==> src/rtl/muldiv_unit_if.sv <==
// Operand/result bundle between the EX stage and the iterative multiply/divide unit.
interface muldiv_unit_if #(
  parameter int unsigned NrOfBits = 32
);
  logic                start;
  logic [1:0]          op;
  logic [NrOfBits-1:0] a;
  logic [NrOfBits-1:0] b;
  logic                mthi;
  logic                mtlo;
  logic [NrOfBits-1:0] hi;
  logic [NrOfBits-1:0] lo;
  logic                busy;
  logic                done;

  modport master (
    output start, op, a, b, mthi, mtlo,
    input  hi, lo, busy, done
  );

  modport slave (
    input  start, op, a, b, mthi, mtlo,
    output hi, lo, busy, done
  );
endinterface

==> src/rtl/muldiv_unit.sv <==
// Iterative 32-cycle MULT/MULTU/DIV/DIVU unit with architectural HI/LO and MTHI/MTLO moves.
// op encoding: bit0 = unsigned, bit1 = divide.
module muldiv_unit #(
  parameter int unsigned NrOfBits = 32
) (
  input logic          clock,
  input logic          reset_n,
  muldiv_unit_if.slave bus
);
  localparam int unsigned W     = NrOfBits;
  localparam int unsigned CNT_W = $clog2(NrOfBits);

  localparam logic [0:0] S_IDLE = 1'b0;
  localparam logic [0:0] S_RUN  = 1'b1;

  logic [0:0]       r_state, w_state_nxt;
  logic [W-1:0]     r_hi, w_hi_nxt;
  logic [W-1:0]     r_lo, w_lo_nxt;
  logic [W-1:0]     r_up, w_up_nxt;      // mult: running upper product; div: partial remainder
  logic [W-1:0]     r_lw, w_lw_nxt;      // mult: multiplier/low product; div: dividend/quotient
  logic [W-1:0]     r_b, w_b_nxt;        // multiplicand / divisor magnitude
  logic             r_is_div, w_is_div_nxt;
  logic             r_neg_q, w_neg_q_nxt;
  logic             r_neg_r, w_neg_r_nxt;
  logic             r_busy, w_busy_nxt;
  logic             r_done, w_done_nxt;
  logic [CNT_W-1:0] r_cnt, w_cnt_nxt;

  logic             w_move;
  logic             w_signed;
  logic             w_a_neg, w_b_neg, w_b_zero;
  logic [W-1:0]     w_a_mag, w_b_mag;
  logic [W:0]       w_mul_sum;
  logic [W:0]       w_div_shift;
  logic [W-1:0]     w_div_diff;
  logic             w_div_ge;
  logic [W-1:0]     w_up_step, w_lw_step;
  logic [2*W-1:0]   w_prod_mag, w_prod;
  logic [W-1:0]     w_quo, w_rem;

  assign bus.hi   = r_hi;
  assign bus.lo   = r_lo;
  assign bus.busy = r_busy;
  assign bus.done = r_done;

  // Launch-time operand decode: magnitudes and sign flags for signed ops.
  always_comb begin
    w_move   = bus.mthi | bus.mtlo;
    w_signed = ~bus.op[0];
    w_a_neg  = w_signed & bus.a[W-1];
    w_b_neg  = w_signed & bus.b[W-1];
    w_b_zero = (bus.b == '0);
    w_a_mag  = w_a_neg ? W'(-bus.a) : bus.a;
    w_b_mag  = w_b_neg ? W'(-bus.b) : bus.b;
  end

  // One shift-add or restoring shift-subtract iteration plus sign fix-up of the final value.
  always_comb begin
    w_mul_sum   = {1'b0, r_up} + (r_lw[0] ? {1'b0, r_b} : '0);
    w_div_shift = {r_up, r_lw[W-1]};
    w_div_ge    = (w_div_shift >= {1'b0, r_b});
    w_div_diff  = W'(w_div_shift - {1'b0, r_b});
    if (r_is_div) begin
      w_up_step = w_div_ge ? w_div_diff : w_div_shift[W-1:0];
      w_lw_step = {r_lw[W-2:0], w_div_ge};
    end else begin
      w_up_step = w_mul_sum[W:1];
      w_lw_step = {w_mul_sum[0], r_lw[W-1:1]};
    end
    w_prod_mag = {w_up_step, w_lw_step};
    w_prod     = r_neg_q ? (2*W)'(-w_prod_mag) : w_prod_mag;
    w_quo      = r_neg_q ? W'(-w_lw_step) : w_lw_step;
    w_rem      = r_neg_r ? W'(-w_up_step) : w_up_step;
  end

  // Next-state and datapath update; moves override HI/LO and abort any run.
  always_comb begin
    w_state_nxt  = r_state;
    w_hi_nxt     = r_hi;
    w_lo_nxt     = r_lo;
    w_up_nxt     = r_up;
    w_lw_nxt     = r_lw;
    w_b_nxt      = r_b;
    w_is_div_nxt = r_is_div;
    w_neg_q_nxt  = r_neg_q;
    w_neg_r_nxt  = r_neg_r;
    w_busy_nxt   = r_busy;
    w_done_nxt   = 1'b0;
    w_cnt_nxt    = r_cnt;

    case (r_state)
      S_IDLE: begin
        if (bus.start && !w_move) begin
          w_state_nxt  = S_RUN;
          w_busy_nxt   = 1'b1;
          w_cnt_nxt    = '0;
          w_up_nxt     = '0;
          w_lw_nxt     = w_a_mag;
          w_b_nxt      = w_b_mag;
          w_is_div_nxt = bus.op[1];
          // Divide by zero leaves an all-ones quotient; suppressing its negation keeps LO=FFFFFFFF,
          // while the dividend-signed remainder reproduces a on HI.
          w_neg_q_nxt  = (w_a_neg ^ w_b_neg) & ~(bus.op[1] & w_b_zero);
          w_neg_r_nxt  = w_a_neg & bus.op[1];
        end
      end
      S_RUN: begin
        if (w_move) begin
          w_state_nxt = S_IDLE;
          w_busy_nxt  = 1'b0;
          w_cnt_nxt   = '0;
        end else begin
          w_up_nxt  = w_up_step;
          w_lw_nxt  = w_lw_step;
          w_cnt_nxt = r_cnt + CNT_W'(1);
          if (r_cnt == CNT_W'(W - 1)) begin
            w_state_nxt = S_IDLE;
            w_busy_nxt  = 1'b0;
            w_done_nxt  = 1'b1;
            if (r_is_div) begin
              w_hi_nxt = w_rem;
              w_lo_nxt = w_quo;
            end else begin
              w_hi_nxt = w_prod[2*W-1:W];
              w_lo_nxt = w_prod[W-1:0];
            end
          end
        end
      end
      default: begin
        w_state_nxt = S_IDLE;
        w_busy_nxt  = 1'b0;
      end
    endcase

    if (bus.mthi) w_hi_nxt = bus.a;
    if (bus.mtlo) w_lo_nxt = bus.a;
  end

  // State and datapath registers.
  always_ff @(posedge clock or negedge reset_n) begin
    if (!reset_n) begin
      r_state  <= S_IDLE;
      r_hi     <= '0;
      r_lo     <= '0;
      r_up     <= '0;
      r_lw     <= '0;
      r_b      <= '0;
      r_is_div <= 1'b0;
      r_neg_q  <= 1'b0;
      r_neg_r  <= 1'b0;
      r_busy   <= 1'b0;
      r_done   <= 1'b0;
      r_cnt    <= '0;
    end else begin
      r_state  <= w_state_nxt;
      r_hi     <= w_hi_nxt;
      r_lo     <= w_lo_nxt;
      r_up     <= w_up_nxt;
      r_lw     <= w_lw_nxt;
      r_b      <= w_b_nxt;
      r_is_div <= w_is_div_nxt;
      r_neg_q  <= w_neg_q_nxt;
      r_neg_r  <= w_neg_r_nxt;
      r_busy   <= w_busy_nxt;
      r_done   <= w_done_nxt;
      r_cnt    <= w_cnt_nxt;
    end
  end
endmodule

==> src/flat_wrapper.sv <==
// flat-port wrapper written by rule: the top's interface ports become plain ports
module muldiv_unit_flat 
#(
  parameter int unsigned NrOfBits = 32
)
  (clock, reset_n, bus_start, bus_op, bus_a, bus_b, bus_mthi, bus_mtlo, bus_hi, bus_lo, bus_busy, bus_done);
  muldiv_unit_if #(.NrOfBits(NrOfBits)) bus_i ();
  input logic clock;
  input logic reset_n;
  input wire logic [$bits(bus_i.start)-1:0] bus_start;
  input wire logic [$bits(bus_i.op)-1:0] bus_op;
  input wire logic [$bits(bus_i.a)-1:0] bus_a;
  input wire logic [$bits(bus_i.b)-1:0] bus_b;
  input wire logic [$bits(bus_i.mthi)-1:0] bus_mthi;
  input wire logic [$bits(bus_i.mtlo)-1:0] bus_mtlo;
  output wire logic [$bits(bus_i.hi)-1:0] bus_hi;
  output wire logic [$bits(bus_i.lo)-1:0] bus_lo;
  output wire logic [$bits(bus_i.busy)-1:0] bus_busy;
  output wire logic [$bits(bus_i.done)-1:0] bus_done;
  assign bus_i.start = bus_start;
  assign bus_i.op = bus_op;
  assign bus_i.a = bus_a;
  assign bus_i.b = bus_b;
  assign bus_i.mthi = bus_mthi;
  assign bus_i.mtlo = bus_mtlo;
  assign bus_hi = bus_i.hi;
  assign bus_lo = bus_i.lo;
  assign bus_busy = bus_i.busy;
  assign bus_done = bus_i.done;
  muldiv_unit #(.NrOfBits(NrOfBits)) u_core (.clock(clock), .reset_n(reset_n), .bus(bus_i));
endmodule
==> config.mk <==
export PLATFORM = asap7
export DESIGN_NAME = muldiv_unit_flat
export DESIGN_NICKNAME = d
export VERILOG_FILES = /design/src/rtl/muldiv_unit_if.sv /design/src/rtl/muldiv_unit.sv /design/src/flat_wrapper.sv
export SDC_FILE = /design/constraint.sdc
export NUM_CORES = 1
export LEC_CHECK = 0
export BUFFER_PORTS_ARGS = -buffer_cell BUFx3_ASAP7_75t_R
export CAP_MARGIN = 20
export CORE_MARGIN = 1
export CORE_UTILIZATION = 45
export CORNER = BC
export CTS_CLUSTER_SIZE = 40
export DETAILED_ROUTE_END_ITERATION = 8
export PLACE_DENSITY = 0.67
export SLEW_MARGIN = 40
export SYNTH_ARGS = -nofsm -noshare
export SYNTH_HDL_FRONTEND = slang
export SYNTH_SLANG_ARGS = --single-unit
==> constraint.sdc <==
# times in ps, capacitances in fF
create_clock -name clock -period 590 [get_ports clock]
set_input_delay 88.5 -clock clock [delete_from_list [all_inputs] [get_ports clock]]
set_output_delay 88.5 -clock clock [all_outputs]
set_load 3 [all_outputs]
==> flow_summary.json, run 1 <==
{
  "die_w_um": 27.4,
  "postRouteAntennaNets": 0,
  "syn_area_sq_um": 289,
  "rows": 93,
  "layout_setup_ws_ps": 65.5,
  "max_clock_freq_mhz": 1910,
  "m4_length_um": 916,
  "cts_max_level": 4,
  "startpoint_type": "flop",
  "port_buffers": 136,
  "die_h_um": 27.4,
  "yosysSeqAreaShare_pct": 22.4,
  "critPathKind": "flop to flop",
  "yosys_register_bits": 171,
  "r2r_end": "u_core.bus.hi[29]",
  "cts_setup_buffers": 0,
  "final.setup.tns_ps": 0,
  "pwr-share-comb_pct": 64.7,
  "n_antenna_cell": 0,
  "yosys.cell_types.count": 46,
  "pin_count": 137,
  "clockBufferDepth": 2,
  "finalWirelength_mm": 7.86,
  "dieArea_sq_um": 748,
  "pwr-share-seq_pct": 18.4,
  "firstDrtPassIters": 4,
  "p_sw_share_pct": 43.4,
  "hold_start": "u_core.r_lw[26]",
  "m3WireLength_mm": 3.85,
  "insertion_delay_ps": 65,
  "grt_max_degree": 118,
  "maxSlewHeadroom_pct": 33.9,
  "start_util_pct": 45.5,
  "max_cap_viol_count": 0,
  "cts_tree": "built",
  "internal_power_mw": 1.76,
  "arrival_ps": 579,
  "root_buffer": "BUFx8",
  "min_path_type": "flop to flop",
  "routed_via_density": 8.60,
  "final_util_pct": 49.9,
  "worst-path-max-fanout": 19,
  "syn_inst": 2316,
  "fin_worst_skew_ps": 7.37,
  "yosysWarnings": 1,
  "drive_gt1_share_pct": 41.2,
  "routedWlPerCell_um": 2.85,
  "m2Wirelength_mm": 2.87,
  "grt_pass1_wl_mm": 11.7,
  "crit_required_ps": 644,
  "yosysTopAreaCell": "DFFASRHQNx1",
  "clock_sinks": 171,
  "worst_slew_pin_slew_ps": 212,
  "hpwl_mm": 5.92,
  "powerDensity_nw_per_um2": 9800,
  "ys_top_cells_by_area": "DFFASRHQNx1 22%, XNOR2x2 9.0%, AO21x1 6.3%, AND2x2 5.1%, BUFx2 4.4%",
  "cts_buffers": 17,
  "hold_viol_final": 0,
  "drtIter0Drc": 571,
  "worst_r2r_path_depth": 15,
  "net-switching-power_mw": 1.35,
  "post-place-ws_ps": 53.6,
  "path_clk_slew_ps": 12,
  "ff2ff_setup_slack_ps": 66,
  "synth_ff_type": "DFFASRHQNx1",
  "crit_start": "u_core.r_up[11]",
  "critical_path.reg2reg.startpoint": "u_core.r_up[11]",
  "area_growth_syn_to_layout_pct": 9.73,
  "rsz0062_at_grt": "no",
  "grt_overflow_total": 0,
  "peakVddDrop_mv": 4.21,
  "leakagePower_nw": 198,
  "avgSynthCellArea_sq_um": 0.125,
  "grt_use_total_pct": 12.5,
  "status": "finished, final reports clean",
  "whs_path_depth": 1,
  "min_period_ps": 524,
  "core_area_sq_um": 636,
  "ys_async_sr_fraction_pct": 100,
  "min_to": "u_core.r_lw[26]",
  "p_clk_share_pct": 16.9,
  "vias": 23739,
  "fin_crit_sh_pct": 88.9,
  "gp_congestion": 0.600,
  "ctsHoldBuffers": 0,
  "setup_viol": 0,
  "route.detailed.drc": 0,
  "end_kind": "flop",
  "maxSlewViolCount": 0,
  "postCtsResizedCells": 0,
  "yosysTopAreaCellShare_pct": 22.4,
  "grt_pass1_vias": 20753,
  "nets": 2587
}
[cell usage after synthesis, types with 20 or more instances]
master	instances
AND3x1	114
AO222x2	61
AO221x1	20
OA211x2	65
OAI21x1	64
NAND2x1	93
AO21x1	207
BUFx2	175
AND4x1	53
NOR2x1	61
DFFASRHQNx1	171
OR4x1	42
AOI21x1	51
AO22x1	27
AND2x2	169
XNOR2x2	162
OA21x2	105
OR3x1	120
XOR2x2	66
OR2x2	75
MAJx2	43
INVx1	185
[through the flow]
step                cells  hold WS [ps]  power [mW]  area [sq um]
floorplan            2486          37.7        2.29           297
global placement     2721          39.3        2.55           307
detailed placement   2721          39.5        2.56           307
CTS                  2753          36.8        3.09           315
global route         2760          39.2        3.20           317
finish               2760          39.9        3.11           317
[worst max-delay path, stage by stage (launching register included)]
cell	delay [ps]
DFFASRHQNx1	77
INVx1	28
AO22x1	30
AO32x1	28
AO221x1	34
NAND2x1	18
AO31x2	41
BUFx6f	27
AND2x2	26
AO221x1	21
AO21x1	29
AND4x1	41
AO31x2	21
AO22x1	19
XNOR2x2	25
AO222x2	29
[cell usage in the layout (no fill, tap or decap), types with 5 or more instances in the layout]
cell type    Yosys  final
AND3x1         114    113
AOI22x1          9      9
OA211x2         65     65
OR5x1           19     19
XNOR2x2        162    162
INVx1          185    184
NAND3x1         16     16
AOI21x1         51     51
BUFx6f           0      6
AO211x2          9      9
AO221x1         20     20
OAI22x1         10     10
OA31x2          12     12
AO22x1          27     27
OR2x2           75     75
OA21x2         105    105
OA22x2          10     10
OR4x1           42     42
AND2x2         169    169
BUFx16f          0     22
AO21x1         207    207
OR3x1          120    120
AND5x1          12     12
NOR3x1           7      7
TIEHIx1          1    171
MAJx2           43     43
OAI21x1         64     64
BUFx3            5    175
NOR2x1          61     61
AND4x1          53     53
AO222x2         61     61
AO31x2          19     19
XOR2x2          66     66
AOI211x1        13     13
AO33x2           6      6
AO32x1          19     19
DFFASRHQNx1    171    171
OR3x4            5      5
NAND2x1         93     93
[flip-flops by register name (all words and copies together) (netlist names), 5 cells and up]
signal	count
u_core.r_up	32
u_core.r_b	32
u_core.bus.hi	32
u_core.bus.lo	32
u_core.r_cnt	5
u_core.r_lw	32
[power by group through the flow]
stage | registers (mW) | logic [mW] | clock network (mW)
floorplan | 0.508 | 1.78 | 0
global placement | 0.575 | 1.97 | 0
detailed placement | 0.576 | 1.99 | 0
CTS | 0.569 | 1.99 | 0.531
global route | 0.577 | 2.08 | 0.546
finish | 0.571 | 2.01 | 0.527
[cell type report]
cell class                      instances  area, sq um
Clock buffer                           20         5.85
Clock inverter                         12         2.80
Fill cell                            3314          319
Inverter                              185         8.11
Multi-Input combinational cell       1779          203
Sequential cell                       171         64.8
Tap cell                              233         6.79
Tie cell                              171         7.48
Timing Repair Buffer                  189         18.4
[layer usage]
| metal | global-route usage (%) | share of wire, % | vias up |
|---|---|---|---|
| M4 | 2.87 | 12 | 141 |
| M7 | 0 | 0 | - |
| M1 | - | - | 8586 |
| M2 | 29.7 | 36 | 13278 |
| M3 | 25.3 | 49 | 1732 |
| M5 | 2.89 | 2.9 | 2 |
| M6 | 0 | 0.013 | 0 |
[cells by family (layout without fill, tap and decap cells)]
group / after synthesis / after routing / share of synthesized area (%)
XOR/XNOR: 228 / 228 / 12.6
buffers and inverters: 365 / 406 / 7.36
flip-flops: 171 / 171 / 22.4
adder cells (fa/ha/maj): 45 / 45 / 2.09
AO/OA/AOI/OAI: 711 / 711 / 29.9
AND/OR/NAND/NOR: 795 / 795 / 25.6
other: 1 / 171 / 0.0151
[worst max-delay path by stage]
stage                              endpoint  slack [ps]
final                     u_core.bus.hi[29]          66
after global routing      u_core.bus.hi[29]          61
after CTS                 u_core.bus.hi[21]          81
after detailed placement     u_core.r_neg_q          54
after global placement       u_core.r_neg_q          54
after floorplan           u_core.bus.hi[21]          25
Note: power is estimated with default switching activity, not from simulation.
==> run 2, diff against run 1 <==
--- a/config.mk
+++ b/config.mk
@@ -13,4 +13,5 @@
 export CTS_CLUSTER_SIZE = 40
 export DETAILED_ROUTE_END_ITERATION = 8
+export GPL_TIMING_DRIVEN = 0
 export PLACE_DENSITY = 0.67
 export SLEW_MARGIN = 40
--- a/constraint.sdc
+++ b/constraint.sdc
@@ -3,3 +3,3 @@
 set_input_delay 88.5 -clock clock [delete_from_list [all_inputs] [get_ports clock]]
 set_output_delay 88.5 -clock clock [all_outputs]
-set_load 3 [all_outputs]
+set_load 0.5 [all_outputs]
==> flow_summary.json, run 2 (synthesis results as in run 1) <==
{
  "status": "finished, final reports clean",
  "hpwl_mm": 7.41,
  "dieArea_sq_um": 748,
  "finalNonFillerCells": 2884,
  "grt_overflow_total": 0,
  "start_util_pct": 45.5,
  "die_h_um": 27.4,
  "max_cap_viol_count": 0,
  "end_kind": "flop",
  "critPathKind": "flop to flop",
  "maxSlewViolCount": 0,
  "net-switching-power_mw": 1.40,
  "finalPower_mw": 3.18,
  "pwr-share-comb_pct": 67.1,
  "clock_sinks": 171,
  "grt_pass1_vias": 21781,
  "die_w_um": 27.4,
  "port_buffers": 133,
  "cts_max_level": 4,
  "rsz0062_at_grt": "no",
  "crit_required_ps": 645,
  "gp_congestion": 0.632,
  "firstDrtPassIters": 5,
  "post-place-ws_ps": -74.1,
  "n_antenna_cell": 0,
  "worst-path-max-fanout": 46,
  "powerDensity_nw_per_um2": 9790,
  "postRouteAntennaNets": 0,
  "fin_worst_skew_ps": 18.2,
  "path_buf_inv": 2,
  "finalWirelength_mm": 9.24,
  "grt_pass1_wl_mm": 13.1,
  "p_clk_share_pct": 16.7,
  "drtIter0Drc": 713,
  "dp.cells": 2856,
  "route.detailed.drc": 0,
  "path_cells": "BUFx6f > OR3x1 > FAx1 > INVx1 > OA21x2 > OR3x1 > AO33x2 > AO221x1 > OA211x2 > XNOR2x2 > AND2x2 > OR3x1 > AND5x1 > AO31x2 > AO22x1 > XNOR2x2 > AO222x2",
  "max_clock_freq_mhz": 1790,
  "leakagePower_nw": 203,
  "crit_family": "compound AO/OA/AOI/OAI gates",
  "m2Wirelength_mm": 3.17,
  "startpoint_type": "flop",
  "internal_power_mw": 1.78,
  "fillers": 3401,
  "routed_via_density": 8.90,
  "pwr-share-seq_pct": 16.1,
  "stdcell_area_sq_um": 325,
  "ctsHoldBuffers": 0,
  "layout_setup_ws_ps": 30.3,
  "layout_commonest_cell": "AO21x1",
  "final_cell_mix": "207 x AO21x1, 185 x INVx1, 171 x DFFASRHQNx1, 171 x TIEHIx1, 170 x BUFx2",
  "core_area_sq_um": 636,
  "holdWs_ps": 15.0,
  "m4_length_mm": 1.23,
  "drive_gt1_share_pct": 43.9,
  "m3WireLength_mm": 4.59,
  "peakVddDrop_mv": 4.04,
  "clockBufferDepth": 2,
  "fin_crit_sh_pct": 94.9,
  "routedWlPerCell_um": 3.20,
  "path_clk_slew_ps": 11,
  "vias": 25662,
  "cts_buffers": 17,
  "root_buffer": "BUFx8",
  "rows": 93,
  "setup_viol": 0,
  "final.setup.tns_ps": 0,
  "area_growth_syn_to_layout_pct": 12.3,
  "min_period_ps": 560,
  "final_util_pct": 51.1,
  "hold_viol_final": 0,
  "cts_tree": "built",
  "maxSlewHeadroom_pct": 64.3,
  "min_path_type": "input port to async pin",
  "worst_slew_pin_slew_ps": 114,
  "insertion_delay_ps": 75,
  "cpPeakStageDelay_ps": 52,
  "grt_use_total_pct": 14.6,
  "crit_path_frequent_cell": "OR3x1",
  "arrival_ps": 614,
  "p_sw_share_pct": 44.0,
  "crit_slowest_cell": "DFFASRHQNx1",
  "place_area_sq_um": 316,
  "nets": 2712,
  "pin_count": 137,
  "grt_max_degree": 42
}
[run 2: layer usage]
metal	global-route usage (%)	part of all wire, %	up-vias
M6	0.0168	0.043	2
M3	30.5	50	2306
M1	-	-	8835
M2	33.4	34	14304
M5	3.01	2.6	7
M7	0.121	0.087	-
M4	3.84	13	208
[run 2: final timing paths]
| kind | from | to | slack (ps) | depth (start not counted) |
|---|---|---|---|---|
| min | reset_n | u_core.bus.hi[21] | 15 | 1 |
| min reg2reg | u_core.r_lw[23] | u_core.r_lw[23] | 41 | 1 |
| min in group clock | bus_a[6] | u_core.bus.lo[6] | 36 | 2 |
| max | u_core.r_lw[0] | u_core.bus.hi[29] | 30 | 17 |
| max reg2reg | u_core.r_lw[0] | u_core.bus.hi[29] | 30 | 17 |
| max in group asynchronous | reset_n | u_core.r_up[2] | 416 | 5 |
[run 2: area by class of cell]
type / count / area [sq um] / share of cell area, %
clock inverters: 11 / 2.43 / 0.750
flip-flops and latches: 171 / 64.8 / 20.0
inverters: 185 / 8.09 / 2.49
clock buffers: 20 / 5.95 / 1.83
repair buffers: 138 / 13.1 / 4.02
well taps: 233 / 6.79 / 2.09
multi-input cells: 1779 / 203 / 62.5
plain buffers: 176 / 13.0 / 4.00
tie cells: 171 / 7.48 / 2.30
[run 2: repair_timing]
item | CTS | global route
gates resized for setup | 1 | 5
pin swaps | 0 | 2
setup endpoints to repair | 26 | 5
setup buffers | 0 | 1
[run 2: power groups by stage]
stage	logic [mW]	clock network, mW	registers [mW]
global route	2.18	0.546	0.516
detailed placement	2.10	0	0.518
CTS	2.10	0.530	0.512
global placement	2.08	0	0.521
finish	2.13	0.532	0.513
floorplan	1.77	0	0.508
[run 2: worst reg2reg max path: stages (launching register included)]
cell	delay (ps)
DFFASRHQNx1	52
BUFx6f	30
OR3x1	52
FAx1	31
INVx1	22
OA21x2	23
OR3x1	22
AO33x2	39
AO221x1	37
OA211x2	34
XNOR2x2	25
AND2x2	17
OR3x1	29
AND5x1	44
AO31x2	18
AO22x1	18
XNOR2x2	29
AO222x2	32
==> run 3, diff against run 2 <==
Settings changed: CORE_ASPECT_RATIO set to 1.2.
==> flow_summary.json, run 3 (synthesis results as in run 1) <==
{
  "route.detailed.drc": 0,
  "start_util_pct": 45.4,
  "postRouteAntennaNets": 0,
  "dieArea_sq_um": 749,
  "root_buffer": "BUFx8",
  "rsz0062_at_grt": "no",
  "maxSlewViolCount": 0,
  "end_kind": "flop",
  "die_h_um": 29.8,
  "setup_viol": 0,
  "hpwl_mm": 7.48,
  "routed_via_density": 8.86,
  "finalPower_mw": 3.18,
  "critPathKind": "flop to flop",
  "peakVddDrop_mv": 3.43,
  "cts_max_level": 4,
  "firstDrtPassIters": 5,
  "min_path_type": "input port to async pin",
  "area_growth_syn_to_layout_pct": 12.3,
  "die_w_um": 25.1,
  "status": "finished, final reports clean",
  "grt_pass1_vias": 21941,
  "grt_max_degree": 63,
  "core_area_sq_um": 637,
  "max_cap_viol_count": 0,
  "powerDensity_nw_per_um2": 9810,
  "max_clock_freq_mhz": 1730,
  "grt_overflow_total": 0,
  "fin_crit_sh_pct": 98.2,
  "final_util_pct": 51.0,
  "gp_congestion": 0.648,
  "path_clk_slew_ps": 12,
  "arrival_ps": 635,
  "leakagePower_nw": 202,
  "worst_slew_pin_slew_ps": 131,
  "cts_tree": "built",
  "grt_use_total_pct": 14.5,
  "n_antenna_cell": 0,
  "fin_worst_skew_ps": 17.3,
  "cts_buffers": 17,
  "finalWirelength_mm": 9.28,
  "final_cell_mix": "207 x AO21x1, 185 x INVx1, 171 x BUFx2, 171 x DFFASRHQNx1, 171 x TIEHIx1",
  "rows": 102,
  "hold_viol_final": 0,
  "crit_required_ps": 645,
  "routedWlPerCell_um": 3.25,
  "cts_setup_buffers": 0,
  "nets": 2711,
  "startpoint_type": "flop",
  "min_period_ps": 580,
  "drive_gt1_share_pct": 43.8,
  "maxSlewHeadroom_pct": 59.0,
  "insertion_delay_ps": 74,
  "pin_count": 137,
  "worst-path-max-fanout": 37,
  "port_buffers": 133,
  "layout_commonest_cell": "AO21x1",
  "clockBufferDepth": 2,
  "grt_pass1_wl_mm": 13.3,
  "vias": 25294,
  "clock_sinks": 171,
  "drtIter0Drc": 708
}
[run 3: changes by cell type in the layout (fill, tap and decap cells not counted), sizes merged]
cell	before	now
CKINVDC	6	12
BUF	334	330
INV	190	188
[run 3: area by class of cell]
| type | count | area [sq um] |
|---|---|---|
| tie cells | 171 | 7.48 |
| clock inverters | 15 | 4.27 |
| plain buffers | 177 | 13.0 |
| inverters | 185 | 8.09 |
| well taps | 204 | 5.95 |
| flip-flops and latches | 171 | 64.8 |
| multi-input cells | 1779 | 203 |
| fillers | 3364 | 312 |
| clock buffers | 17 | 5.31 |
| repair buffers | 136 | 12.7 |
[run 3: worst paths after layout]
kind	cells after the start	slack, ps	from	to
setup reg to reg	18	10	u_core.r_lw[0]	u_core.bus.hi[29]
max in group asynchronous	3	461	reset_n	u_core.r_state
setup / recovery	18	10	u_core.r_lw[0]	u_core.bus.hi[29]
hold reg to reg	1	41	u_core.r_lw[24]	u_core.r_lw[24]
min in group clock	3	32	bus_b[28]	u_core.r_b[28]
hold / removal	2	31	reset_n	u_core.r_lw[20]
[run 3: repair_timing]
action,4_1_cts,5_1_grt
setup endpoints to repair,26,1
gates resized for setup,1,2
endpoints found under the hold margin,0,0
hold buffers,0,0
[run 3: per-layer routing]
layer  track usage, %  routed length [um]
M4               3.07                1030
M6                  0                   1
M7             0.0740                   8
M2               30.6                2990
M5               4.05                 375
M3               32.2                4870
[run 3: critical path, stage by stage (launching register included)]
cell and delay [ps]:
DFFASRHQNx1 56, BUFx4f 36, BUFx2 40, OR2x2 24
FAx1 26, INVx1 20, OA21x2 22, OR3x1 23
AO33x2 39, AO221x1 35, OA211x2 33, OAI21x1 12
AO221x1 23, AO21x1 30, AND4x1 42, AO31x2 21
AO22x1 18, XNOR2x2 25, AO222x2 30
[run 3: where the power goes]
| group | internal, mW | switching (mW) | total [mW] |
|---|---|---|---|
| logic | 1.02 | 1.11 | 2.13 |
| registers | 0.449 | 0.0652 | 0.514 |
| clock network | 0.292 | 0.250 | 0.541 |
| total | 1.76 | 1.42 | 3.18 |
[run 3: through the flow]
step           setup WS (ps)  std cells  hold slack, ps  area (sq um)  TNS [ps]
6_report                10.3       2855            31.0           325         0
5_1_grt                 6.34       2855            28.1           325         0
4_1_cts                 11.8       2855            30.5           325         0
3_5_place_dp           -75.9       2826            40.9           315     -1487
3_3_place_gp           -76.6       2823            40.6           314     -1503
2_1_floorplan           24.9       2486            37.7           297         0
